Note: the PDK is modified. The flow below ran on IHP SG13G2 with a modified .lib file, in which the cells' delays, pin capacitances and power were randomly rescaled. The results are therefore not those of the original IHP SG13G2. The other PDK files (.lef, .gds, wire RC) are unchanged.

[src/rtl/i2s_rx_deserializer_pkg.sv]
// i2s_rx_deserializer_pkg
// Shared audio definitions for the I2S receive path:
//   rx_state_e        receiver framing state (WAIT_SYNC / LEFT / RIGHT)
//   I2S_SAMPLE_WIDTH  captured bits per channel
//   LR_LEFT           LRCLK level that marks the left slot
`timescale 1ns/1ps
package i2s_rx_deserializer_pkg;

    typedef enum logic [1:0] {
        WAIT_SYNC = 2'd0,
        LEFT      = 2'd1,
        RIGHT     = 2'd2
    } rx_state_e;

    localparam int   I2S_SAMPLE_WIDTH = 24;
    localparam logic LR_LEFT          = 1'b0;

endpackage

[src/rtl/i2s_rx_deserializer_if.sv]
// i2s_rx_deserializer_if
// Bundles the codec-side I2S inputs, the enable and the captured-sample outputs.
//   enable, i2s_bclk, i2s_lrclk, i2s_sdata   into the receiver
//   line_in_l, line_in_r                      last complete L/R samples
//   new_sample, short_word, synced            status strobes / level
// master: the side driving the serial link and consuming samples.
// slave : the receiver itself.
`timescale 1ns/1ps
interface i2s_rx_deserializer_if #(
    parameter int SAMPLE_WIDTH = 24
);
    logic                    enable;
    logic                    i2s_bclk;
    logic                    i2s_lrclk;
    logic                    i2s_sdata;
    logic [SAMPLE_WIDTH-1:0] line_in_l;
    logic [SAMPLE_WIDTH-1:0] line_in_r;
    logic                    new_sample;
    logic                    short_word;
    logic                    synced;

    modport master (
        output enable, i2s_bclk, i2s_lrclk, i2s_sdata,
        input  line_in_l, line_in_r, new_sample, short_word, synced
    );

    modport slave (
        input  enable, i2s_bclk, i2s_lrclk, i2s_sdata,
        output line_in_l, line_in_r, new_sample, short_word, synced
    );
endinterface

[src/rtl/i2s_rx_deserializer_sync_edge_detect.sv]
// sync_edge_detect
// Multi-stage synchronizer for a group of asynchronous inputs, all delayed by
// the same number of stages, plus a rise detector on bit 0.
//   clk, reset  system clock / async active-high reset
//   d           raw asynchronous inputs
//   q           synchronized inputs (SYNC_STAGES clk of delay)
//   rise        q[0] was 0 in the previous clk and is 1 now
`timescale 1ns/1ps
module sync_edge_detect #(
    parameter int WIDTH       = 3,
    parameter int SYNC_STAGES = 2
) (
    input  logic             clk,
    input  logic             reset,
    input  logic [WIDTH-1:0] d,
    output logic [WIDTH-1:0] q,
    output logic             rise
);
    logic [SYNC_STAGES-1:0][WIDTH-1:0] stage_q, stage_d;
    logic                              prev_q, prev_d;

    always_comb begin
        stage_d[0] = d;
        for (int s = 1; s < SYNC_STAGES; s++) begin
            stage_d[s] = stage_q[s-1];
        end
        prev_d = stage_q[SYNC_STAGES-1][0];
    end

    always_ff @(posedge clk or posedge reset) begin
        if (reset) begin
            stage_q <= '0;
            prev_q  <= 1'b0;
        end else begin
            stage_q <= stage_d;
            prev_q  <= prev_d;
        end
    end

    assign q    = stage_q[SYNC_STAGES-1];
    assign rise = stage_q[SYNC_STAGES-1][0] & ~prev_q;
endmodule

[src/rtl/i2s_rx_deserializer.sv]
// i2s_rx_deserializer
// Receive half of the codec I2S link. Deserializes ADC serial data into
// SAMPLE_WIDTH-bit left/right samples on the system clock.
//   clk, reset      system clock / async active-high reset
//   bus (slave)     enable and I2S inputs in; line_in_l/r, new_sample,
//                   short_word, synced out
// Framing: LRCLK low = left, MSB one BCLK after the LRCLK edge, bits taken on
// BCLK rises. The bit taken at an LRCLK edge belongs to the closing slot.
`timescale 1ns/1ps
module i2s_rx_deserializer
    import i2s_rx_deserializer_pkg::*;
#(
    parameter int SAMPLE_WIDTH = I2S_SAMPLE_WIDTH,
    parameter int SYNC_STAGES  = 2
) (
    input  logic                  clk,
    input  logic                  reset,
    i2s_rx_deserializer_if.slave  bus
);
    localparam int                CNT_W    = $clog2(SAMPLE_WIDTH + 1);
    localparam logic [CNT_W-1:0]  FULL_CNT = CNT_W'(SAMPLE_WIDTH);
    localparam logic [CNT_W-1:0]  ONE_CNT  = CNT_W'(1);

    logic [2:0] sync_q;
    logic       bclk_rise;
    logic       lr, sd;

    sync_edge_detect #(
        .WIDTH       (3),
        .SYNC_STAGES (SYNC_STAGES)
    ) u_sync (
        .clk   (clk),
        .reset (reset),
        .d     ({bus.i2s_sdata, bus.i2s_lrclk, bus.i2s_bclk}),
        .q     (sync_q),
        .rise  (bclk_rise)
    );

    assign lr = sync_q[1];
    assign sd = sync_q[2];

    rx_state_e                state_q, state_d;
    logic [CNT_W-1:0]         bit_cnt_q, bit_cnt_d;
    logic [SAMPLE_WIDTH-1:0]  shift_q, shift_d;
    logic [SAMPLE_WIDTH-1:0]  left_hold_q, left_hold_d;
    logic [SAMPLE_WIDTH-1:0]  line_l_q, line_l_d;
    logic [SAMPLE_WIDTH-1:0]  line_r_q, line_r_d;
    logic                     lr_prev_q, lr_prev_d;
    logic                     pub_q, pub_d;
    logic                     new_sample_q, new_sample_d;
    logic                     short_word_q, short_word_d;

    logic [CNT_W-1:0]         cnt_app;
    logic [SAMPLE_WIDTH-1:0]  shift_app;
    logic [SAMPLE_WIDTH-1:0]  closed_word;
    logic                     lr_edge;

    always_comb begin
        state_d      = state_q;
        bit_cnt_d    = bit_cnt_q;
        shift_d      = shift_q;
        left_hold_d  = left_hold_q;
        line_l_d     = line_l_q;
        line_r_d     = line_r_q;
        lr_prev_d    = lr_prev_q;
        pub_d        = 1'b0;
        short_word_d = 1'b0;
        // new_sample trails the line_in register update by one clk
        new_sample_d = pub_q;

        // Current bit appended under the saturating-count rule
        cnt_app   = bit_cnt_q;
        shift_app = shift_q;
        if (bit_cnt_q < FULL_CNT) begin
            shift_app = {shift_q[SAMPLE_WIDTH-2:0], sd};
            cnt_app   = bit_cnt_q + ONE_CNT;
        end
        // Short words are left-aligned with zero LSBs
        closed_word = (cnt_app < FULL_CNT) ? (shift_app << (FULL_CNT - cnt_app)) : shift_app;
        lr_edge     = (lr != lr_prev_q);

        if (bclk_rise) begin
            lr_prev_d = lr;
        end

        if (!bus.enable) begin
            state_d   = WAIT_SYNC;
            bit_cnt_d = '0;
            shift_d   = '0;
        end else if (bclk_rise) begin
            case (state_q)
                WAIT_SYNC: begin
                    if (lr_edge && (lr == LR_LEFT)) begin
                        state_d   = LEFT;
                        bit_cnt_d = '0;
                        shift_d   = '0;
                    end
                end
                LEFT, RIGHT: begin
                    bit_cnt_d = cnt_app;
                    shift_d   = shift_app;
                    if (lr_edge) begin
                        bit_cnt_d    = '0;
                        shift_d      = '0;
                        short_word_d = (cnt_app < FULL_CNT);
                        if (state_q == LEFT) begin
                            left_hold_d = closed_word;
                            state_d     = RIGHT;
                        end else begin
                            line_l_d = left_hold_q;
                            line_r_d = closed_word;
                            pub_d    = 1'b1;
                            state_d  = LEFT;
                        end
                    end
                end
                default: state_d = WAIT_SYNC;
            endcase
        end
    end

    always_ff @(posedge clk or posedge reset) begin
        if (reset) begin
            state_q      <= WAIT_SYNC;
            bit_cnt_q    <= '0;
            shift_q      <= '0;
            left_hold_q  <= '0;
            line_l_q     <= '0;
            line_r_q     <= '0;
            lr_prev_q    <= 1'b0;
            pub_q        <= 1'b0;
            new_sample_q <= 1'b0;
            short_word_q <= 1'b0;
        end else begin
            state_q      <= state_d;
            bit_cnt_q    <= bit_cnt_d;
            shift_q      <= shift_d;
            left_hold_q  <= left_hold_d;
            line_l_q     <= line_l_d;
            line_r_q     <= line_r_d;
            lr_prev_q    <= lr_prev_d;
            pub_q        <= pub_d;
            new_sample_q <= new_sample_d;
            short_word_q <= short_word_d;
        end
    end

    assign bus.line_in_l  = line_l_q;
    assign bus.line_in_r  = line_r_q;
    assign bus.new_sample = new_sample_q;
    assign bus.short_word = short_word_q;
    assign bus.synced     = (state_q != WAIT_SYNC);
endmodule

[src/flat_wrapper.sv]
// flat-port wrapper written by rule: the top's interface ports become plain ports
module i2s_rx_deserializer_flat import i2s_rx_deserializer_pkg::*;
#(
    parameter int SAMPLE_WIDTH = I2S_SAMPLE_WIDTH,
    parameter int SYNC_STAGES  = 2
)
  (clk, reset, bus_enable, bus_i2s_bclk, bus_i2s_lrclk, bus_i2s_sdata, bus_line_in_l, bus_line_in_r, bus_new_sample, bus_short_word, bus_synced);
  i2s_rx_deserializer_if #(.SAMPLE_WIDTH(SAMPLE_WIDTH)) bus_i ();
  input  logic clk;
  input  logic reset;
  input wire logic [$bits(bus_i.enable)-1:0] bus_enable;
  input wire logic [$bits(bus_i.i2s_bclk)-1:0] bus_i2s_bclk;
  input wire logic [$bits(bus_i.i2s_lrclk)-1:0] bus_i2s_lrclk;
  input wire logic [$bits(bus_i.i2s_sdata)-1:0] bus_i2s_sdata;
  output wire logic [$bits(bus_i.line_in_l)-1:0] bus_line_in_l;
  output wire logic [$bits(bus_i.line_in_r)-1:0] bus_line_in_r;
  output wire logic [$bits(bus_i.new_sample)-1:0] bus_new_sample;
  output wire logic [$bits(bus_i.short_word)-1:0] bus_short_word;
  output wire logic [$bits(bus_i.synced)-1:0] bus_synced;
  assign bus_i.enable = bus_enable;
  assign bus_i.i2s_bclk = bus_i2s_bclk;
  assign bus_i.i2s_lrclk = bus_i2s_lrclk;
  assign bus_i.i2s_sdata = bus_i2s_sdata;
  assign bus_line_in_l = bus_i.line_in_l;
  assign bus_line_in_r = bus_i.line_in_r;
  assign bus_new_sample = bus_i.new_sample;
  assign bus_short_word = bus_i.short_word;
  assign bus_synced = bus_i.synced;
  i2s_rx_deserializer #(.SAMPLE_WIDTH(SAMPLE_WIDTH), .SYNC_STAGES(SYNC_STAGES)) u_core (.clk(clk), .reset(reset), .bus(bus_i));
endmodule
[config.mk]
export PLATFORM = ihp-sg13g2
export DESIGN_NAME = i2s_rx_deserializer_flat
export DESIGN_NICKNAME = d
export VERILOG_FILES = /design/src/rtl/i2s_rx_deserializer_pkg.sv /design/src/rtl/i2s_rx_deserializer_if.sv /design/src/rtl/i2s_rx_deserializer_sync_edge_detect.sv /design/src/rtl/i2s_rx_deserializer.sv /design/src/flat_wrapper.sv
export SDC_FILE = /design/constraint.sdc
export NUM_CORES = 1
export LEC_CHECK = 0
export BUFFER_PORTS_ARGS = -buffer_cell sg13g2_buf_2
export CAP_MARGIN = 20
export CELL_PAD_IN_SITES_DETAIL_PLACEMENT = 1
export CELL_PAD_IN_SITES_GLOBAL_PLACEMENT = 1
export CORE_ASPECT_RATIO = 0.6
export CORE_MARGIN = 25
export CORE_UTILIZATION = 25
export DETAILED_ROUTE_END_ITERATION = 10
export GPL_ROUTABILITY_DRIVEN = 0
export LIB_FILES = /design/modified/sg13g2_stdcell_typ_1p20V_25C.lib
export MAX_ROUTING_LAYER = Metal4
export PLACE_DENSITY_LB_ADDON = 0.12
export SYNTH_ARGS = -nofsm -noshare
export SYNTH_HDL_FRONTEND = slang
export SYNTH_SLANG_ARGS = --single-unit
[constraint.sdc]
create_clock -name clk -period 4.21 [get_ports clk]
set_clock_uncertainty 0.15 [all_clocks]
set_input_delay 0.421 -clock clk [delete_from_list [all_inputs] [get_ports clk]]
set_output_delay 0.421 -clock clk [all_outputs]
set_load 0.05 [all_outputs]
[ihp-sg13g2_excerpts/config.mk]
# From ihp-sg13g2/config.mk (excerpt)
# A value set with ?= is a default, which the design's own settings replace.
export DONT_USE_CELLS += \
sg13g2_lgcp_1 \
sg13g2_sighold \
sg13g2_slgcp_1 \
sg13g2_dfrbp_2
export CORE_MARGIN ?= 17.5
export PLACE_DENSITY ?= 0.65
export MIN_ROUTING_LAYER    ?= Metal2
export MAX_ROUTING_LAYER    ?= Metal5
[ihp-sg13g2_excerpts/tech.lef]
# From ihp-sg13g2/lef/sg13g2_tech.lef (excerpt)
LAYER Metal2
  TYPE ROUTING ;
  DIRECTION VERTICAL ;
  PITCH 0.48 ;
  WIDTH 0.20 ;
END Metal2
LAYER Metal3
  TYPE ROUTING ;
  DIRECTION HORIZONTAL ;
  PITCH 0.42 ;
  WIDTH 0.20 ;
END Metal3
LAYER Metal4
  TYPE ROUTING ;
  DIRECTION VERTICAL ;
  PITCH 0.48 ;
  WIDTH 0.20 ;
END Metal4
LAYER Metal5
  TYPE ROUTING ;
  DIRECTION HORIZONTAL ;
  PITCH 0.42 ;
  WIDTH 0.20 ;
END Metal5
# From ihp-sg13g2/lef/sg13g2_stdcell.lef (excerpt)
SITE CoreSite
  CLASS CORE ;
  SIZE 0.48 BY 3.78 ;
END CoreSite
[ihp-sg13g2_excerpts/setRC.tcl]
# From ihp-sg13g2/setRC.tcl (excerpt)
# kohm/um and pF/um, for estimates until the routed wires are extracted.
set_layer_rc -layer Metal2 -resistance 2.53519E-03 -capacitance 1.69121E-04
set_layer_rc -layer Metal3 -resistance 1.54329E-03 -capacitance 1.82832E-04
set_layer_rc -layer Metal4 -resistance 6.31424E-04 -capacitance 1.66454E-04
set_layer_rc -layer Metal5 -resistance 6.84051E-04 -capacitance 8.57431E-05
set_wire_rc -signal -resistance 2.07259E-03 -capacitance 1.73072E-04
set_wire_rc -clock -resistance 2.48603E-03 -capacitance 1.44812E-04
[ihp-sg13g2_excerpts/modified/cells.lib]
/* modified .lib: these are not the original PDK's values */
/* An excerpt, not the whole library; the values are the modified ones that the flow read. It holds,
   for a selection of cell families, the type with the most instances after synthesis (run 1). Some
   cells of the worst setup path after synthesis (run 1) are included. Some of that path's arcs have
   their delay table, with only the index points near the path's slews and loads. Where several
   tables fit an arc's edges, the slowest sets its delay; tables that set no delay on this path are
   left out. The other tables are samples, cut to their first index points. Everything else is left
   out. */
/* /design/modified/sg13g2_stdcell_typ_1p20V_25C.lib (modified) */
library (sg13g2_stdcell_typ_1p20V_25C) {
  delay_model : table_lookup;
  capacitive_load_unit (1,pf);
  leakage_power_unit : "1pW";
  time_unit : "1ns";
  voltage_unit : "1V";
  nom_voltage : 1.2;
  power_lut_template (POWER_7x7ds1) {
    variable_1 : input_transition_time;
    variable_2 : total_output_net_capacitance;
  }
  lu_table_template (TIMING_DELAY_7x7ds1) {
    variable_1 : input_net_transition;
    variable_2 : total_output_net_capacitance;
  }
  power_lut_template (passive_POWER_7x1ds1) {
    variable_1 : input_transition_time;
  }
  cell (sg13g2_a21oi_1) {
    area : 9.072;
    cell_leakage_power : 123.635;
    pin (Y) {
      direction : "output";
      function : "!((A1*A2)+B1)";
    }
    pin (A1) {
      direction : "input";
      capacitance : 0.00289336;
      rise_capacitance : 0.00286648;
      fall_capacitance : 0.00292024;
    }
    pin (A2) {
      direction : "input";
      capacitance : 0.00292751;
      rise_capacitance : 0.00297199;
      fall_capacitance : 0.00288303;
    }
    pin (B1) {
      direction : "input";
      capacitance : 0.00276316;
      rise_capacitance : 0.00283085;
      fall_capacitance : 0.00269548;
    }
  }
  cell (sg13g2_a22oi_1) {
    area : 10.8486;
    pin (Y) {
      direction : "output";
      function : "!((A1*A2)+(B1*B2))";
      timing () {
        related_pin : "B1";
        timing_sense : negative_unate;
        timing_type : combinational;
        when : "(A1 * !A2)";
        cell_rise (TIMING_DELAY_7x7ds1) {
          index_1 ("0.0186, 0.0966");
          index_2 ("0.001, 0.0234, 0.039");
          values ( \
            "0.0706951, 0.234713, 0.346563", \
            "0.108616, 0.279281, 0.391477" \
          );
        }
      }
    }
    pin (A1) {
      direction : "input";
      capacitance : 0.00297947;
      rise_capacitance : 0.00295735;
      fall_capacitance : 0.00300158;
    }
    pin (A2) {
      direction : "input";
      capacitance : 0.00297186;
      rise_capacitance : 0.00302118;
      fall_capacitance : 0.00292256;
    }
    pin (B1) {
      direction : "input";
      capacitance : 0.00291636;
      rise_capacitance : 0.00304805;
      fall_capacitance : 0.00278467;
    }
    pin (B2) {
      direction : "input";
      capacitance : 0.00289477;
      rise_capacitance : 0.00295564;
      fall_capacitance : 0.00283392;
    }
  }
  cell (sg13g2_and3_1) {
    area : 12.7008;
    cell_leakage_power : 164.261;
    pin (X) {
      direction : "output";
      function : "(A*B*C)";
      timing () {
        related_pin : "A";
        timing_sense : positive_unate;
        timing_type : combinational;
        cell_rise (TIMING_DELAY_7x7ds1) {
          index_1 ("0.0186, 0.0966, 0.174");
          index_2 ("0.001, 0.0234, 0.039");
          values ( \
            "0.11777, 0.216815, 0.274407", \
            "0.159427, 0.259142, 0.31711", \
            "0.189752, 0.291478, 0.349475" \
          );
        }
      }
    }
    pin (A) {
      direction : "input";
      capacitance : 0.00266251;
      rise_capacitance : 0.00265503;
      fall_capacitance : 0.00266997;
    }
    pin (B) {
      direction : "input";
      capacitance : 0.00264013;
      rise_capacitance : 0.00268436;
      fall_capacitance : 0.0025959;
    }
    pin (C) {
      direction : "input";
      capacitance : 0.0026486;
      rise_capacitance : 0.00270544;
      fall_capacitance : 0.00259177;
    }
  }
  cell (sg13g2_buf_1) {
    area : 7.2576;
    cell_leakage_power : 159.96;
    pin (X) {
      direction : "output";
      function : "A";
    }
    pin (A) {
      direction : "input";
      capacitance : 0.0024671;
      rise_capacitance : 0.00249908;
      fall_capacitance : 0.00243511;
    }
  }
  cell (sg13g2_buf_8) {
    area : 23.5872;
    pin (X) {
      direction : "output";
      function : "A";
      timing () {
        related_pin : "A";
        timing_sense : positive_unate;
        timing_type : combinational;
        cell_fall (TIMING_DELAY_7x7ds1) {
          index_1 ("0.0186, 0.0966, 0.174");
          index_2 ("0.001, 0.1872");
          values ( \
            "0.0548455, 0.111868", \
            "0.0871723, 0.145247", \
            "0.108695, 0.168653" \
          );
        }
      }
    }
    pin (A) {
      direction : "input";
      capacitance : 0.0093367;
      rise_capacitance : 0.00949265;
      fall_capacitance : 0.00918076;
    }
  }
  cell (sg13g2_dfrbpq_1) {
    area : 48.9888;
    cell_leakage_power : 439.044;
    pin (Q) {
      direction : "output";
      function : "IQ";
      timing () {
        related_pin : "CLK";
        timing_sense : non_unate;
        timing_type : rising_edge;
        cell_fall (TIMING_DELAY_7x7ds1) {
          index_1 ("0.0186, 0.0966");
          index_2 ("0.001, 0.0234");
          values ( \
            "0.225256, 0.305312", \
            "0.280165, 0.360405" \
          );
        }
      }
    }
    pin (CLK) {
      direction : "input";
      capacitance : 0.00288047;
      rise_capacitance : 0.00308812;
      fall_capacitance : 0.0026382;
      internal_power () {
        rise_power (passive_POWER_7x1ds1) {
          index_1 ("0.0186, 0.0966");
          values ( \
            "0.0123724, 0.0119398" \
          );
        }
      }
    }
    pin (D) {
      direction : "input";
      capacitance : 0.0014764;
      rise_capacitance : 0.00146591;
      fall_capacitance : 0.00148691;
    }
    pin (RESET_B) {
      direction : "input";
      capacitance : 0.00529013;
      rise_capacitance : 0.00530045;
      fall_capacitance : 0.00528152;
    }
    ff (IQ,IQN) {
      clear : "RESET_B'";
      clocked_on : "CLK";
      next_state : "D";
    }
  }
  cell (sg13g2_inv_1) {
    area : 5.4432;
    cell_leakage_power : 74.3438;
    pin (Y) {
      direction : "output";
      function : "!(A)";
      timing () {
        related_pin : "A";
        timing_sense : negative_unate;
        timing_type : combinational;
        cell_rise (TIMING_DELAY_7x7ds1) {
          index_1 ("0.0186, 0.0966, 0.174");
          index_2 ("0.001, 0.0234, 0.039");
          values ( \
            "0.0220042, 0.0908397, 0.137107", \
            "0.0426217, 0.136296, 0.184406", \
            "0.0529215, 0.172302, 0.226024" \
          );
        }
      }
    }
    pin (A) {
      direction : "input";
      capacitance : 0.00255203;
      rise_capacitance : 0.00259809;
      fall_capacitance : 0.00250598;
    }
  }
  cell (sg13g2_mux2_1) {
    area : 18.144;
    cell_leakage_power : 248.802;
    pin (X) {
      direction : "output";
      function : "(!S*A0)+(S*A1)";
      internal_power () {
        related_pin : "S";
        rise_power (POWER_7x7ds1) {
          index_1 ("0.0186, 0.0966, 0.174");
          index_2 ("0.001, 0.0234, 0.039");
          values ( \
            "0.00726142, 0.0075659, 0.0075879", \
            "0.00718834, 0.00747738, 0.0075241", \
            "0.00716338, 0.00739578, 0.00744506" \
          );
        }
      }
    }
    pin (A0) {
      direction : "input";
      capacitance : 0.00208541;
      rise_capacitance : 0.00211726;
      fall_capacitance : 0.00205356;
    }
    pin (A1) {
      direction : "input";
      capacitance : 0.00216346;
      rise_capacitance : 0.00219518;
      fall_capacitance : 0.00213174;
    }
    pin (S) {
      direction : "input";
      capacitance : 0.00378773;
      rise_capacitance : 0.00382244;
      fall_capacitance : 0.00375302;
    }
  }
  cell (sg13g2_mux4_1) {
    area : 38.1024;
    pin (X) {
      direction : "output";
      function : "(A0*(!S0*!S1))+(A1*(S0*!S1))+(A2*(!S0*S1))+(A3*(S0*S1))";
      timing () {
        related_pin : "S0";
        timing_sense : negative_unate;
        timing_type : combinational;
        when : "(A2 * !A3 * S1)";
        cell_fall (TIMING_DELAY_7x7ds1) {
          index_1 ("0.0186, 0.0966");
          index_2 ("0.001, 0.0234, 0.039");
          values ( \
            "0.241595, 0.341966, 0.391846", \
            "0.290691, 0.390886, 0.440901" \
          );
        }
      }
    }
    pin (A0) {
      direction : "input";
      capacitance : 0.0020868;
      rise_capacitance : 0.00211941;
      fall_capacitance : 0.00205419;
    }
    pin (A1) {
      direction : "input";
      capacitance : 0.00206981;
      rise_capacitance : 0.00210041;
      fall_capacitance : 0.00203921;
    }
    pin (A2) {
      direction : "input";
      capacitance : 0.00208579;
      rise_capacitance : 0.0021171;
      fall_capacitance : 0.00205448;
    }
    pin (A3) {
      direction : "input";
      capacitance : 0.00213211;
      rise_capacitance : 0.00216254;
      fall_capacitance : 0.00210166;
    }
    pin (S0) {
      direction : "input";
      capacitance : 0.00618659;
      rise_capacitance : 0.007373;
      fall_capacitance : 0.00500017;
    }
    pin (S1) {
      direction : "input";
      capacitance : 0.00376354;
      rise_capacitance : 0.00380498;
      fall_capacitance : 0.0037221;
    }
  }
  cell (sg13g2_nand2_1) {
    area : 7.2576;
    cell_leakage_power : 88.5577;
    pin (Y) {
      direction : "output";
      function : "!(A*B)";
      internal_power () {
        related_pin : "B";
        rise_power (POWER_7x7ds1) {
          index_1 ("0.0186, 0.0966");
          index_2 ("0.001, 0.0234");
          values ( \
            "0.00186061, 0.00200133", \
            "0.0017151, 0.00187149" \
          );
        }
      }
    }
    pin (A) {
      direction : "input";
      capacitance : 0.00236646;
      rise_capacitance : 0.00240066;
      fall_capacitance : 0.00233226;
    }
    pin (B) {
      direction : "input";
      capacitance : 0.00244206;
      rise_capacitance : 0.00253874;
      fall_capacitance : 0.00234536;
    }
  }
  cell (sg13g2_nand3b_1) {
    area : 12.7008;
    pin (Y) {
      direction : "output";
      function : "!(!A_N*B*C)";
      timing () {
        related_pin : "A_N";
        timing_sense : positive_unate;
        timing_type : combinational;
        cell_fall (TIMING_DELAY_7x7ds1) {
          index_1 ("0.0186, 0.0966, 0.174");
          index_2 ("0.001, 0.0234");
          values ( \
            "0.0890933, 0.250447", \
            "0.12602, 0.287395", \
            "0.148744, 0.310207" \
          );
        }
      }
    }
    pin (A_N) {
      direction : "input";
      capacitance : 0.0018225;
      rise_capacitance : 0.00184707;
      fall_capacitance : 0.00179792;
    }
    pin (B) {
      direction : "input";
      capacitance : 0.00243793;
      rise_capacitance : 0.00252461;
      fall_capacitance : 0.00235125;
    }
    pin (C) {
      direction : "input";
      capacitance : 0.00245167;
      rise_capacitance : 0.00255114;
      fall_capacitance : 0.00235219;
    }
  }
  cell (sg13g2_nor2_1) {
    area : 7.2576;
    cell_leakage_power : 109.459;
    pin (Y) {
      direction : "output";
      function : "!(A+B)";
      timing () {
        related_pin : "A";
        timing_sense : negative_unate;
        timing_type : combinational;
        cell_fall (TIMING_DELAY_7x7ds1) {
          index_1 ("0.0966, 0.174");
          index_2 ("0.001, 0.0234");
          values ( \
            "0.0745832, 0.178708", \
            "0.0964437, 0.230035" \
          );
        }
      }
    }
    pin (A) {
      direction : "input";
      capacitance : 0.00276702;
      rise_capacitance : 0.00274108;
      fall_capacitance : 0.00279295;
    }
    pin (B) {
      direction : "input";
      capacitance : 0.00265634;
      rise_capacitance : 0.00272342;
      fall_capacitance : 0.00258926;
    }
  }
  cell (sg13g2_o21ai_1) {
    area : 9.072;
    cell_leakage_power : 106.378;
    pin (Y) {
      direction : "output";
      function : "!((A1+A2)*B1)";
      timing () {
        related_pin : "A1";
        timing_sense : negative_unate;
        timing_type : combinational;
        cell_rise (TIMING_DELAY_7x7ds1) {
          index_1 ("0.0186, 0.0966, 0.174");
          index_2 ("0.001, 0.0234");
          values ( \
            "0.0701836, 0.234808", \
            "0.100116, 0.268834", \
            "0.119578, 0.297953" \
          );
        }
      }
    }
    pin (A1) {
      direction : "input";
      capacitance : 0.00276467;
      rise_capacitance : 0.00284063;
      fall_capacitance : 0.00268871;
    }
    pin (A2) {
      direction : "input";
      capacitance : 0.00273929;
      rise_capacitance : 0.00289258;
      fall_capacitance : 0.002586;
    }
    pin (B1) {
      direction : "input";
      capacitance : 0.0026319;
      rise_capacitance : 0.00270569;
      fall_capacitance : 0.0025581;
    }
  }
  cell (sg13g2_or2_1) {
    area : 9.072;
    cell_leakage_power : 103.406;
    pin (X) {
      direction : "output";
      function : "(A+B)";
      timing () {
        related_pin : "A";
        timing_sense : positive_unate;
        timing_type : combinational;
        cell_rise (TIMING_DELAY_7x7ds1) {
          index_1 ("0.0186, 0.0966, 0.174");
          index_2 ("0.001, 0.0234, 0.039");
          values ( \
            "0.057494, 0.124788, 0.169089", \
            "0.095401, 0.163229, 0.207584", \
            "0.119847, 0.188561, 0.232875" \
          );
        }
      }
    }
    pin (A) {
      direction : "input";
      capacitance : 0.00202437;
      rise_capacitance : 0.00201663;
      fall_capacitance : 0.00203212;
    }
    pin (B) {
      direction : "input";
      capacitance : 0.00188364;
      rise_capacitance : 0.00192615;
      fall_capacitance : 0.00184112;
    }
  }
  cell (sg13g2_xnor2_1) {
    area : 14.5152;
    cell_leakage_power : 257.092;
    pin (Y) {
      direction : "output";
      function : "!(A^B)";
      timing () {
        related_pin : "B";
        timing_sense : non_unate;
        timing_type : combinational;
        cell_rise (TIMING_DELAY_7x7ds1) {
          index_1 ("0.0186, 0.0966, 0.174");
          index_2 ("0.001, 0.0234");
          values ( \
            "0.0433688, 0.165793", \
            "0.069404, 0.198925", \
            "0.0857321, 0.230457" \
          );
        }
      }
    }
    pin (A) {
      direction : "input";
      capacitance : 0.00539692;
      rise_capacitance : 0.00542878;
      fall_capacitance : 0.00536506;
    }
    pin (B) {
      direction : "input";
      capacitance : 0.00488478;
      rise_capacitance : 0.00490523;
      fall_capacitance : 0.00486433;
    }
  }
}
The following results are with the modified .lib, not the original.
## Use of the excerpt's cells after synthesis (run 1)

Instances and area:

| library cell | count | total area (um^2) |
|---|---|---|
| dfrbpq_1 | 114 | 5584.7 |
| nand2_1 | 79 | 573.4 |
| inv_1 | 68 | 370.1 |
| a21oi_1 | 57 | 517.1 |
| o21ai_1 | 56 | 508.0 |
| a22oi_1 | 53 | 575.0 |
| nor2_1 | 52 | 377.4 |
| buf_1 | 49 | 355.6 |
| mux2_1 | 39 | 707.6 |
| and3_1 | 22 | 279.4 |
| mux4_1 | 18 | 685.8 |
| or2_1 | 12 | 108.9 |
| buf_8 | 5 | 117.9 |
| xnor2_1 | 3 | 43.5 |
| nand3b_1 | 2 | 25.4 |
| types not in the excerpt (19) | 188 | 2043.0 |
| all cells | 817 | 12873.0 |

## Slew, load and delay along the worst setup path after synthesis (run 1)

Ideal clock, no wire load.

- Kind: register to register
- Launch clock arrival: 0.0000 ns

Arc by arc:

| library cell | timing arc | transitions | input transition (ns) | fanout | load capacitance (pF) | cell delay (ns) | output arrival (ns) |
|---|---|---|---|---|---|---|---|
| dfrbpq_1 | CLK -> Q | rise -> fall | 0.0000 | 1 | 0.0092 | 0.2414 | 0.2414 |
| buf_8 | A -> X | fall -> fall | 0.0554 | 7 | 0.0225 | 0.0767 | 0.3181 |
| nand3b_1 | A_N -> Y | fall -> fall | 0.0220 | 1 | 0.0039 | 0.1113 | 0.4294 |
| buf_4 | A -> X | fall -> fall | 0.0755 | 4 | 0.0149 | 0.0865 | 0.5160 |
| xnor2_1 | B -> Y | fall -> rise | 0.0247 | 1 | 0.0095 | 0.0920 | 0.6080 |
| buf_8 | A -> X | rise -> rise | 0.1004 | 8 | 0.0566 | 0.1018 | 0.7098 |
| mux4_1 | S0 -> X | rise -> fall | 0.0386 | 1 | 0.0039 | 0.2670 | 0.9768 |
| buf_4 | A -> X | fall -> fall | 0.0511 | 5 | 0.0139 | 0.0757 | 1.0525 |
| a221oi_1 | A2 -> Y | fall -> rise | 0.0234 | 2 | 0.0055 | 0.1990 | 1.2515 |
| nor2_1 | A -> Y | rise -> fall | 0.1720 | 1 | 0.0028 | 0.1064 | 1.3579 |
| a22oi_1 | B1 -> Y | fall -> rise | 0.0690 | 1 | 0.0015 | 0.0987 | 1.4566 |

- Arrival time: 1.4566 ns
- Required time: 3.8650 ns
- Setup slack: 2.4084 ns

The following results are with the modified .lib, not the original.
==> impl_metrics.sql, run 1 <==
INSERT INTO impl_metrics (metric_group, metric, value, unit) VALUES
('status', 'status', 'finished, violations left', ''),
('status', 'failing_checks', 'fanout limit', ''),
('final_layout', 'drive_above_1_share', '13.4', '%'),
('grt', 'grt_usage', '9.30', '%'),
('setup_path', 'setup.worst_path.end_class', 'flip-flop', ''),
('sta', 'final_min_period_over_clock_period', '71.7', '%'),
('power_and_ir_drop', 'total_power', '4.41', 'mW'),
('sta', 'pins_over_their_fanout_limit', '1', ''),
('grt', 'first_global_vias', '7201', ''),
('min_path', 'worstHoldPathType', 'input pin to flip-flop', ''),
('logic_synthesis', 'synthCells', '817', ''),
('final_layout', 'multi_input_area', '6030', 'um^2'),
('logic_synthesis', 'synth_compound_area_share', '16.9', '%'),
('clock_tree', 'ctsResizeCount', '0', ''),
('setup_path', 'critical_path_peak_fanout', '8', ''),
('placement', 'detailedPlacementHpwl', '31.6', 'mm'),
('run', 'drv_cap', '0', ''),
('logic_synthesis', 'synthesis.area_per_instance', '15.8', 'um^2'),
('floorplanning', 'die_area', '77400', 'um^2'),
('detailed_routing', 'detailedRoute.firstPassIterationCount', '4', ''),
('logic_synthesis', 'syn_nets', '823', ''),
('floorplanning', 'initial_utilization', '25.3', '%'),
('logic_synthesis', 'synth_comb_area_leader', 'simple AND/OR/NAND/NOR gates', ''),
('setup_path', 'critical_path.top_delay_family', 'buffers and inverters', ''),
('power_and_ir_drop', 'power.ir.vdd_worst', '4950', 'uV'),
('detailed_routing', 'top_signal_layer_used', 'Metal4', ''),
('detailed_routing', 'dr.first_iter.drc_count', '264', ''),
('clock_tree', 'cts_setup_buffers', '0', ''),
('sta', 'slew_violations', '0', ''),
('grt', 'global_route_wire_length_before_repair', '58.1', 'mm'),
('sta', 'layout_setup_ws', '1190', 'ps'),
('clock_tree', 'cts_root_buffer', 'sg13g2_buf_16', ''),
('floorplanning', 'ioPinCount', '57', ''),
('detailed_routing', 'post_drt_via_cell_ratio', '6.82', ''),
('sta', 'finalHoldViolations', '0', ''),
('floorplanning', 'chipHeight', '226', 'um'),
('final_layout', 'postLayoutCoreUtil', '30.6', '%'),
('placement', 'placement.setup.worst_slack', '1290', 'ps'),
('grt', 'grt_start_max_net_pins', '17', ''),
('final_layout', 'final-instance-count-excl-fill', '945', ''),
('sta', 'rsz0062_at_grt', 'false', ''),
('setup_path', 'crit_path_top_delay_cell', 'sg13g2_dfrbpq_1', ''),
('logic_synthesis', 'synthDistinctLibCells', '34', ''),
('clock_tree', 'clock_sinks', '114', ''),
('sta', 'worst_slew_pin_slew', '924', 'ps'),
('sta', 'timing.setup.tns', '0', 'ps'),
('setup_path', 'worst_path_largest_cell_delay', '420', 'ps'),
('final_layout', 'nFillCells', '3603', ''),
('logic_synthesis', 'yosys_warnings', '1', ''),
('final_layout', 'commonest_cells_after_routing_fill_and_taps_aside', '114 x sg13g2_dfrbpq_1, 100 x sg13g2_buf_1, 79 x sg13g2_nand2_1, 70 x sg13g2_buf_2, 68 x sg13g2_inv_1', ''),
('logic_synthesis', 'yosysSeqAreaShare', '43.4', '%'),
('logic_synthesis', 'synth-simple-area-share', '18.7', '%'),
('final_layout', 'antenna_cells_inserted', '0', ''),
('detailed_routing', 'route.vias.total', '6446', ''),
('setup_path', 'crit_required', '4110', 'ps'),
('placement', 'io_buffers', '56', ''),
('setup_path', 'cp_num_buf_inv', '3', ''),
('final_layout', 'nets', '939', ''),
('detailed_routing', 'routedWlPerCell', '41.4', 'um'),
('floorplanning', 'fp.coreArea', '50800', 'um^2'),
('detailed_routing', 'routed_wirelength', '39.1', 'mm'),
('logic_synthesis', 'synthXorXnorAreaFrac', '0.451', '%'),
('final_layout', 'final-seq-area', '5580', 'um^2'),
('final_layout', 'final_common_cell', 'sg13g2_dfrbpq_1', ''),
('detailed_routing', 'metal3RoutedLength', '21.7', 'mm'),
('clock_tree', 'tritoncts.num_buffers', '49', ''),
('power_and_ir_drop', 'static-leakage-power', '3270', 'nW'),
('setup_path', 'timing.critical_path.cells', 'nand3b_1, xnor2_1, buf_1, buf_1, buf_1, mux4_1, a221oi_1, o21ai_1, a22oi_1', ''),
('detailed_routing', 'wl_metal2', '17.1', 'mm'),
('setup_path', 'crit_path_class', 'flip-flop to flip-flop', ''),
('clock_tree', 'clockBufferDepth', '3', '');
-- cell type report --
cell class                      count  area share (%)
Multi-Input combinational cell    543            38.7
Inverter                           69            2.42
Timing Repair Buffer              156            7.92
Clock buffer                       63            15.1
Sequential cell                   114            35.8
-- logic make-up (layout without fill, tap and decap cells) --
logic type	Yosys count	count (layout)
AO/OA/AOI/OAI	207	207
XOR/XNOR	4	4
buffers and inverters	160	288
flip-flops	114	114
multiplexers	57	57
AND/OR/NAND/NOR	275	275
-- registers in the layout, summed over array words and instances (netlist names) --
name,cells
u_core.bit_cnt_q,5
u_core.bus.line_in_l,24
u_core.bus.line_in_r,24
u_core.bus.new_sample,1
u_core.bus.short_word,1
u_core.left_hold_q,24
u_core.lr_prev_q,1
u_core.new_sample_d,1
u_core.shift_q,24
u_core.state_q,2
u_core.u_sync.prev_q,1
u_core.u_sync.q,3
u_core.u_sync.stage_d,3
-- path summary, 6_finish.rpt --
path	start	endpoint	depth (start not counted)	slack, ps
setup / recovery	u_core.bit_cnt_q[3]$_DFFE_PP0P_	u_core.left_hold_q[10]$_DFFE_PP0P_	9	1190
hold / removal	bus_i2s_sdata	u_core.u_sync.stage_d[5]$_DFF_PP0_	1	110
setup reg to reg	u_core.bit_cnt_q[3]$_DFFE_PP0P_	u_core.left_hold_q[10]$_DFFE_PP0P_	9	1190
hold reg to reg	u_core.u_sync.stage_d[3]$_DFF_PP0_	u_core.u_sync.q[0]$_DFF_PP0_	0	130
max in group asynchronous	reset	u_core.u_sync.stage_d[3]$_DFF_PP0_	6	2590
min in group asynchronous	reset	u_core.bus.line_in_l[10]$_DFFE_PP0P_	2	450
-- stage by stage --
| step | hold slack [ps] | area, um^2 |
|---|---|---|
| finish | 114 | 15600 |
| global route | 78.4 | 15600 |
| CTS | 61.5 | 15600 |
| detailed placement | 125 | 13200 |
| global placement | 127 | 13200 |
| floorplan | 122 | 12900 |
-- metal layers --
layer	global-route usage [%]	vias to the layer above
Metal1	-	3202
Metal2	13.3	3175
Metal3	13.5	69
Metal4	0	0
Metal5	-	-
-- power by group --
group	switching, mW	internal, mW
sequential	0.00883	1.67
combinational	0.0663	0.0286
clock	0.586	2.04
-- synth_stat cells (13+ instances only) --
cell type | count | area [um^2]
sg13g2_nor2b_1 | 17 | 154
sg13g2_mux2_1 | 39 | 708
sg13g2_buf_4 | 13 | 189
sg13g2_inv_1 | 68 | 370
sg13g2_nand3_1 | 18 | 163
sg13g2_buf_1 | 49 | 356
sg13g2_buf_2 | 24 | 218
sg13g2_a21oi_1 | 57 | 517
sg13g2_and2_1 | 18 | 163
sg13g2_nand2b_1 | 19 | 172
sg13g2_dfrbpq_1 | 114 | 5580
sg13g2_nor2_1 | 52 | 377
sg13g2_o21ai_1 | 56 | 508
sg13g2_a22oi_1 | 53 | 575
sg13g2_nand2_1 | 79 | 573
sg13g2_mux4_1 | 18 | 686
sg13g2_a221oi_1 | 27 | 392
sg13g2_and3_1 | 22 | 279
sg13g2_a21o_1 | 13 | 165
(Power assumes the default switching activity.)
==> run 2, diff against run 1 <==
Settings changed: ABC_AREA set to 1.
Clock period 4.21 ns to 2.8 ns, I/O delays scaled along.
The following results are with the modified .lib, not the original.
==> run 2 against run 1 <==
Against the previous run:
- the run still ends with fanout limit unresolved
- flip-flop and latch count stayed put
- first-iteration DRC count fell by 42%
- register-to-register slack lost 900 ps
- utilization is 1.8 points higher
- global-route usage down 1.0 points
- setup slack got worse by 900 ps
- synthesized cell count grew 10%
- sequential share of layout area rose by 0.61 points
- clock power up 51%
- fmax increased by 20%
- critical path type unchanged
- critical endpoint is now u_core.left_hold_q[16]$_DFFE_PP0P_
- largest cell class is now registers
- highest routed layer unchanged
==> impl_metrics.sql, run 2 <==
INSERT INTO impl_metrics (metric_group, metric, value, unit) VALUES
('status', 'status', 'finished, violations left', ''),
('status', 'failing_checks', 'fanout limit', ''),
('final_layout', 'commonest_cells_after_routing_fill_and_taps_aside', '377 x sg13g2_nand2_1, 114 x sg13g2_nand3_1, 114 x sg13g2_dfrbpq_1, 107 x sg13g2_buf_1, 98 x sg13g2_o21ai_1', ''),
('detailed_routing', 'dr.first_iter.drc_count', '152', ''),
('detailed_routing', 'post-route-drc-count', '0', ''),
('clock_tree', 'htree_num_levels', '5', ''),
('placement', 'placement.setup.worst_slack', '92.0', 'ps'),
('power_and_ir_drop', 'power.share.sequential', '37.1', '%'),
('setup_path', 'critical_path_peak_fanout', '8', ''),
('setup_path', 'setup.worst_path.end_class', 'flip-flop', ''),
('sta', 'layout_setup_ws', '294', 'ps'),
('floorplanning', 'chipHeight', '221', 'um'),
('clock_tree', 'clockBufferDepth', '3', ''),
('logic_synthesis', 'syn_nets', '908', ''),
('setup_path', 'critPathArrivalTime', '2440', 'ps'),
('logic_synthesis', 'synth.cells.most_frequent', '377 x sg13g2_nand2_1, 114 x sg13g2_dfrbpq_1, 114 x sg13g2_nand3_1', ''),
('logic_synthesis', 'synthCells', '902', ''),
('sta', 'max_freq', '0.399', 'GHz'),
('sta', 'fin_crit', '2510', 'ps'),
('run', 'drv_cap', '0', ''),
('final_layout', 'nets', '1075', ''),
('detailed_routing', 'drt.antenna.violating_nets', '0', ''),
('sta', 'slew_violations', '0', ''),
('final_layout', 'final_common_cell', 'sg13g2_nand2_1', ''),
('logic_synthesis', 'ys.flop_type', 'sg13g2_dfrbpq_1', ''),
('power_and_ir_drop', 'p_clk_share', '55.8', '%'),
('setup_path', 'timing.critical_path.cells', 'nand2_2, buf_4, xnor2_1, buf_1, buf_1, buf_1, nand2_1, o21ai_1, nand2_1, nand3_1, nand3_1, nand2_1, nand2_1, nand2_1, nand2_1, nand2_1', ''),
('floorplanning', 'floorplan.die.width', '334', 'um'),
('floorplanning', 'taps', '0', ''),
('power_and_ir_drop', 'power.ir.vdd_worst', '6050', 'uV'),
('logic_synthesis', 'post_synth_instance_area', '12100', 'um^2'),
('power_and_ir_drop', 'total_power', '7.10', 'mW'),
('logic_synthesis', 'yosysSeqAreaShare', '46.0', '%'),
('sta', 'pins_over_their_fanout_limit', '1', ''),
('sta', 'worst_slew_pin_slew', '358', 'ps'),
('sta', 'timing.setup.tns', '0', 'ps'),
('placement', 'detailedPlacementHpwl', '26.4', 'mm'),
('clock_tree', 'cts.clk_slew.worst_paths', '20', 'ps'),
('grt', 'grt_start_max_net_pins', '17', ''),
('power_and_ir_drop', 'swShare', '17.6', '%'),
('floorplanning', 'ioPinCount', '57', ''),
('logic_synthesis', 'post-synth-top-count-cell', 'sg13g2_nand2_1', ''),
('detailed_routing', 'post_drt_via_cell_ratio', '5.73', ''),
('setup_path', 'path_common_cell', 'sg13g2_nand2_1', ''),
('placement', 'io_buffers', '56', ''),
('sta', 'final_min_period_over_clock_period', '89.5', '%'),
('power_and_ir_drop', 'static-leakage-power', '2930', 'nW'),
('floorplanning', 'initial_utilization', '25.7', '%'),
('grt', 'first_global_vias', '7146', ''),
('logic_synthesis', 'synthesis.area_per_instance', '13.5', 'um^2'),
('sta', 'fin_hold_ws', '90.1', 'ps'),
('logic_synthesis', 'synthDistinctLibCells', '23', ''),
('min_path', 'worstHoldPathType', 'input pin to flip-flop', ''),
('power_and_ir_drop', 'internal_power', '5.85', 'mW'),
('clock_tree', 'clock_sinks', '114', ''),
('grt', 'grt_remaining_overflow', '0', ''),
('clock_tree', 'tritoncts.num_buffers', '49', ''),
('grt', 'number_of_antenna_violations_at_the_first_check_in_global_routing', '0', ''),
('detailed_routing', 'detailedRoute.firstPassIterationCount', '4', ''),
('detailed_routing', 'route.vias.total', '6193', ''),
('power_and_ir_drop', 'pwr_density_cell', '464', 'nW/um^2'),
('floorplanning', 'fp.coreArea', '47200', 'um^2'),
('logic_synthesis', 'synth.top_cell.area_share', '46.0', '%'),
('logic_synthesis', 'yosys_warnings', '1', ''),
('floorplanning', 'die_area', '73800', 'um^2'),
('sta', 'setup-violations-final', '0', ''),
('final_layout', 'antenna_cells_inserted', '0', ''),
('clock_tree', 'clock_tree_from_tritoncts', 'done', ''),
('detailed_routing', 'routedWlPerCell', '30.3', 'um'),
('clock_tree', 'ctsResizeCount', '0', ''),
('grt', 'global_route_wire_length_before_repair', '49.9', 'mm'),
('setup_path', 'crit_path_top_delay_cell', 'sg13g2_dfrbpq_1', ''),
('power_and_ir_drop', 'p_switching', '1.25', 'mW'),
('sta', 'relSlewSlack', '85.7', '%'),
('setup_path', 'worst_path_largest_cell_delay', '360', 'ps'),
('final_layout', 'area_grow_syn2layout', '26.2', '%'),
('logic_synthesis', 'synth_area_leaders', 'sg13g2_dfrbpq_1 46%, sg13g2_nand2_1 23%, sg13g2_nand3_1 8.5%', ''),
('logic_synthesis', 'yosys_top_cell_by_area', 'sg13g2_dfrbpq_1', ''),
('setup_path', 'crit_required', '2730', 'ps'),
('logic_synthesis', 'yosys_reg_bits', '114', ''),
('sta', 'finalHoldViolations', '0', ''),
('final_layout', 'drive_above_1_share', '12.8', '%'),
('floorplanning', 'core.rowCount', '44', ''),
('clock_tree', 'clk_latency', '270', 'ps'),
('power_and_ir_drop', 'combinationalPowerShare', '7.1', '%'),
('grt', 'grt_usage', '8.29', '%'),
('setup_path', 'worst_setup_path_start_kind', 'flip-flop', ''),
('detailed_routing', 'routed_wirelength', '32.8', 'mm'),
('clock_tree', 'cts_root_buffer', 'sg13g2_buf_16', ''),
('setup_path', 'crit_path_class', 'flip-flop to flip-flop', '');
-- run 2: changes by cell type after synthesis, sizes merged, moves of 42 or more --
cell	previous run	this run
a21oi	58	5
a22oi	53	1
nand2	81	382
nand3	18	114
nor2	52	10
o21ai	56	98
-- run 2: kinds of logic (layout without fill, tap and decap cells) --
group           count (synthesis)  count (layout)  share of synthesized area (%)
xor+xnor                        8               8                          0.957
simple gates                  517             517                           33.1
buf+inv                       133             312                           8.31
flops                         114             114                           46.0
mux                            25              25                           3.74
compound gates                105             105                           7.89
-- run 2: worst max-delay path, delay by kind of cell, from the launching register on --
kind	cells	cell delay, ps
and+or+nand+nor	10	1030
buffers and inverters	4	590
DFF	1	360
xor gates and xnor gates	1	100
AOI/OAI and AO/OA	1	90
-- run 2: area by class of cell --
type / count / area, um^2
Fill cell: 3450 / 31900
Sequential cell: 114 / 5580
Multi-Input combinational cell: 655 / 5540
Clock buffer: 63 / 2350
Timing Repair Buffer: 175 / 1430
Inverter: 74 / 417
-- run 2: power by group through the flow --
stage / Clock [mW] / Sequential (mW) / Combinational [mW]
5_1_grt: 4.09 / 2.64 / 0.572
3_3_place_gp: 0 / 2.65 / 0.506
2_1_floorplan: 0 / 2.69 / 0.306
6_report: 3.96 / 2.64 / 0.502
3_5_place_dp: 0 / 2.65 / 0.500
4_1_cts: 4.00 / 2.64 / 0.508
-- run 2: worst paths after layout --
kind,start,slack [ps],end,cells past startpoint
worst max-delay path,u_core.bit_cnt_q[3]$_DFFE_PP0P_,290,u_core.left_hold_q[16]$_DFFE_PP0P_,16
worst min-delay path,bus_enable,90,u_core.state_q[0]$_DFFE_PP0P_,3
worst max register to register,u_core.bit_cnt_q[3]$_DFFE_PP0P_,290,u_core.left_hold_q[16]$_DFFE_PP0P_,16
worst min register to register,u_core.u_sync.stage_d[4]$_DFF_PP0_,130,u_core.u_sync.q[1]$_DFF_PP0_,0
max in group asynchronous,reset,1620,u_core.shift_q[9]$_DFFE_PP0P_,5
min in group asynchronous,reset,210,u_core.left_hold_q[9]$_DFFE_PP0P_,2
-- run 2: what timing repair did --
action / 4_1_cts / 5_1_grt
hold buffers: 3 / 0
endpoints found under the setup margin: 0 / 23
setup buffers: 0 / 8
endpoints found under the hold margin: 3 / 0
-- run 2: metrics by stage --
step | util, % | cells | area (um^2)
floorplan | - | 902 | 12100
global placement | 27.2 | 1007 | 12800
detailed placement | 27.2 | 1007 | 12800
CTS | 32.3 | 1073 | 15200
global route | 32.5 | 1081 | 15300
finish | 32.5 | 1081 | 15300
-- run 2: per-layer routing --
layer	vias up	wire length (um)	global-route usage [%]
Metal1	3327	-	-
Metal2	2838	14600	11.8
Metal3	28	18100	12.0
Metal4	0	133	0
Metal5	-	0	-
==> run 3, diff against run 2 <==
--- a/config.mk
+++ b/config.mk
@@ -10,4 +10,2 @@
 export CAP_MARGIN = 20
-export CELL_PAD_IN_SITES_DETAIL_PLACEMENT = 1
-export CELL_PAD_IN_SITES_GLOBAL_PLACEMENT = 1
 export CORE_ASPECT_RATIO = 0.6
@@ -20,2 +18,3 @@
 export PLACE_DENSITY_LB_ADDON = 0.12
+export RECOVER_POWER = 25
 export SYNTH_ARGS = -nofsm -noshare
==> constraint.sdc (replaced) <==
create_clock -name clk -period 2.8 [get_ports clk]
set_clock_uncertainty 0.15 [all_clocks]
set_input_delay 0.14 -clock clk [delete_from_list [all_inputs] [get_ports clk]]
set_output_delay 0.14 -clock clk [all_outputs]
set_load 0.05 [all_outputs]
The following results are with the modified .lib, not the original.
==> run 3 against run 2 <==
Against the previous run:
- the flow still finishes with violations (fanout limit)
- via count shrank 1.7%
- combinational power shrank 3%
- critical path depth shrank 5
- global-route usage shrank 0.64 points
- cell count shrank 0.65%
- sequential share of layout area grew 0.14 points
- hold slack gained 39 ps
- register-to-register slack lost 30 ps
- power shrank 0.37%
- cell area shrank 0.38%
- largest cell class unchanged
==> impl_metrics.sql, run 3 (synthesis gave the netlist of run 2 again) <==
INSERT INTO impl_metrics (metric_group, metric, value, unit) VALUES
('sta', 'slew_violations', '0', ''),
('clock_tree', 'htree_num_levels', '5', ''),
('sta', 'setup-violations-final', '0', ''),
('min_path', 'worstHoldPathType', 'flip-flop to flip-flop', ''),
('final_layout', 'multi_input_area', '5540', 'um^2'),
('sta', 'worst_slew_pin_slew', '456', 'ps'),
('detailed_routing', 'detailedRoute.firstPassIterationCount', '4', ''),
('sta', 'timing.setup.tns', '0', 'ps'),
('detailed_routing', 'post-route-drc-count', '0', ''),
('final_layout', 'antenna_cells_inserted', '0', ''),
('sta', 'layout_setup_ws', '264', 'ps'),
('grt', 'global_route_wire_length_before_repair', '46.3', 'mm'),
('detailed_routing', 'drt.antenna.violating_nets', '0', ''),
('clock_tree', 'tritoncts.num_buffers', '49', ''),
('status', 'status', 'finished, violations left', ''),
('floorplanning', 'initial_utilization', '25.7', '%'),
('grt', 'first_global_vias', '6755', ''),
('sta', 'relSlewSlack', '81.8', '%'),
('clock_tree', 'clockBufferDepth', '3', ''),
('grt', 'grt_usage', '7.65', '%'),
('sta', 'pins_over_their_fanout_limit', '1', ''),
('sta', 'max_freq', '0.394', 'GHz'),
('floorplanning', 'fp.coreArea', '47200', 'um^2'),
('final_layout', 'final_common_cell', 'sg13g2_nand2_1', ''),
('floorplanning', 'core.rowCount', '44', ''),
('run', 'drv_cap', '0', ''),
('clock_tree', 'ctsResizeCount', '0', ''),
('detailed_routing', 'routedWlPerCell', '28.3', 'um'),
('floorplanning', 'chipHeight', '221', 'um'),
('detailed_routing', 'post_drt_via_cell_ratio', '5.67', ''),
('clock_tree', 'cts.clk_slew.worst_paths', '20', 'ps'),
('placement', 'io_buffers', '56', ''),
('final_layout', 'nets', '1068', ''),
('floorplanning', 'ioPinCount', '57', ''),
('final_layout', 'nFillCells', '3173', ''),
('floorplanning', 'taps', '0', ''),
('setup_path', 'critical_path_peak_fanout', '8', ''),
('placement', 'placement.setup.worst_slack', '321', 'ps'),
('clock_tree', 'clock_tree_from_tritoncts', 'done', ''),
('setup_path', 'worst_setup_path_start_kind', 'flip-flop', ''),
('status', 'failing_checks', 'fanout limit', ''),
('sta', 'finalHoldViolations', '0', ''),
('clock_tree', 'clk_latency', '260', 'ps'),
('grt', 'grt_remaining_overflow', '0', ''),
('final_layout', 'drive_above_1_share', '12.3', '%'),
('detailed_routing', 'dr.first_iter.drc_count', '203', ''),
('detailed_routing', 'routed_wirelength', '30.4', 'mm'),
('power_and_ir_drop', 'pwr_density_cell', '464', 'nW/um^2'),
('grt', 'number_of_antenna_violations_at_the_first_check_in_global_routing', '0', ''),
('clock_tree', 'clock_sinks', '114', ''),
('sta', 'fin_crit', '2540', 'ps'),
('placement', 'detailedPlacementHpwl', '24.5', 'mm'),
('clock_tree', 'cts_root_buffer', 'sg13g2_buf_16', ''),
('power_and_ir_drop', 'total_power', '7.08', 'mW'),
('setup_path', 'setup.worst_path.end_class', 'flip-flop', ''),
('power_and_ir_drop', 'static-leakage-power', '3050', 'nW'),
('final_layout', 'postLayoutCoreUtil', '32.3', '%'),
('sta', 'rsz0062_at_grt', 'false', ''),
('final_layout', 'commonest_cells_after_routing_fill_and_taps_aside', '377 x sg13g2_nand2_1, 114 x sg13g2_nand3_1, 114 x sg13g2_dfrbpq_1, 104 x sg13g2_buf_1, 98 x sg13g2_o21ai_1', ''),
('grt', 'grt_start_max_net_pins', '17', ''),
('setup_path', 'crit_path_class', 'flip-flop to flip-flop', ''),
('final_layout', 'area_grow_syn2layout', '25.8', '%'),
('final_layout', 'final-seq-area', '5580', 'um^2'),
('detailed_routing', 'route.vias.total', '6088', ''),
('setup_path', 'crit_required', '2710', 'ps'),
('floorplanning', 'floorplan.die.width', '334', 'um'),
('floorplanning', 'die_area', '73800', 'um^2'),
('sta', 'final_min_period_over_clock_period', '90.6', '%'),
('setup_path', 'critPathArrivalTime', '2450', 'ps'),
('power_and_ir_drop', 'power.ir.vdd_worst', '14000', 'uV');
-- run 3: path summary, 6_finish.rpt --
path / from / end / slack (ps) / cells past startpoint
setup / recovery: u_core.bit_cnt_q[3]$_DFFE_PP0P_ / u_core.bus.line_in_r[7]$_DFFE_PP0P_ / 260 / 11
hold / removal: u_core.u_sync.stage_d[3]$_DFF_PP0_ / u_core.u_sync.q[0]$_DFF_PP0_ / 130 / 0
setup reg to reg: u_core.bit_cnt_q[3]$_DFFE_PP0P_ / u_core.bus.line_in_r[7]$_DFFE_PP0P_ / 260 / 11
hold reg to reg: u_core.u_sync.stage_d[3]$_DFF_PP0_ / u_core.u_sync.q[0]$_DFF_PP0_ / 130 / 0
max in group asynchronous: reset / u_core.shift_q[23]$_DFFE_PP0P_ / 1610 / 5
min in group asynchronous: reset / u_core.bus.line_in_r[14]$_DFFE_PP0P_ / 290 / 2
-- run 3: per-stage QoR --
step	hold slack [ps]	instances	area, um^2
2_1_floorplan	37.1	902	12100
3_3_place_gp	90.7	1007	12900
3_5_place_dp	90.6	1007	12900
4_1_cts	84.6	1074	15300
5_1_grt	94.9	1074	15300
6_report	129	1074	15300
-- run 3: metal layers --
layer / up-vias / routed length [um] / share of wire (%) / track usage, %
Metal1: 3307 / - / - / -
Metal2: 2752 / 12900 / 43 / 10.4
Metal4: 0 / 122 / 0.40 / 0
Metal3: 29 / 17300 / 57 / 11.5
Metal5: - / 0 / 0 / -
-- run 3: where the power goes --
group,internal (mW),total (mW),switching (mW)
combinational,0.158,0.486,0.328
clock,3.07,3.95,0.876
sequential,2.61,2.64,0.0256
total,5.84,7.08,1.23
-- run 3: timing repair --
action | in CTS | in global routing
hold buffers | 4 | 0
endpoints found under the hold margin | 4 | 0
setup buffers | 0 | 0
-- run 3: cell type report --
class	count	area share [%]
Clock buffer	63	15.4
Inverter	74	2.72
Timing Repair Buffer	168	8.98
Sequential cell	114	36.6
Multi-Input combinational cell	655	36.3
-- run 3: worst max-delay path: stages, from the launching register on --
cell and delay (ps):
sg13g2_dfrbpq_1 290, sg13g2_nand2_2 120, sg13g2_xnor2_1 310, sg13g2_nand2_2 270, sg13g2_nor2_2 150, sg13g2_xor2_1 270
sg13g2_buf_1 190, sg13g2_buf_1 160, sg13g2_nand3_1 200, sg13g2_o21ai_1 110, sg13g2_nand2_1 90, sg13g2_o21ai_1 50
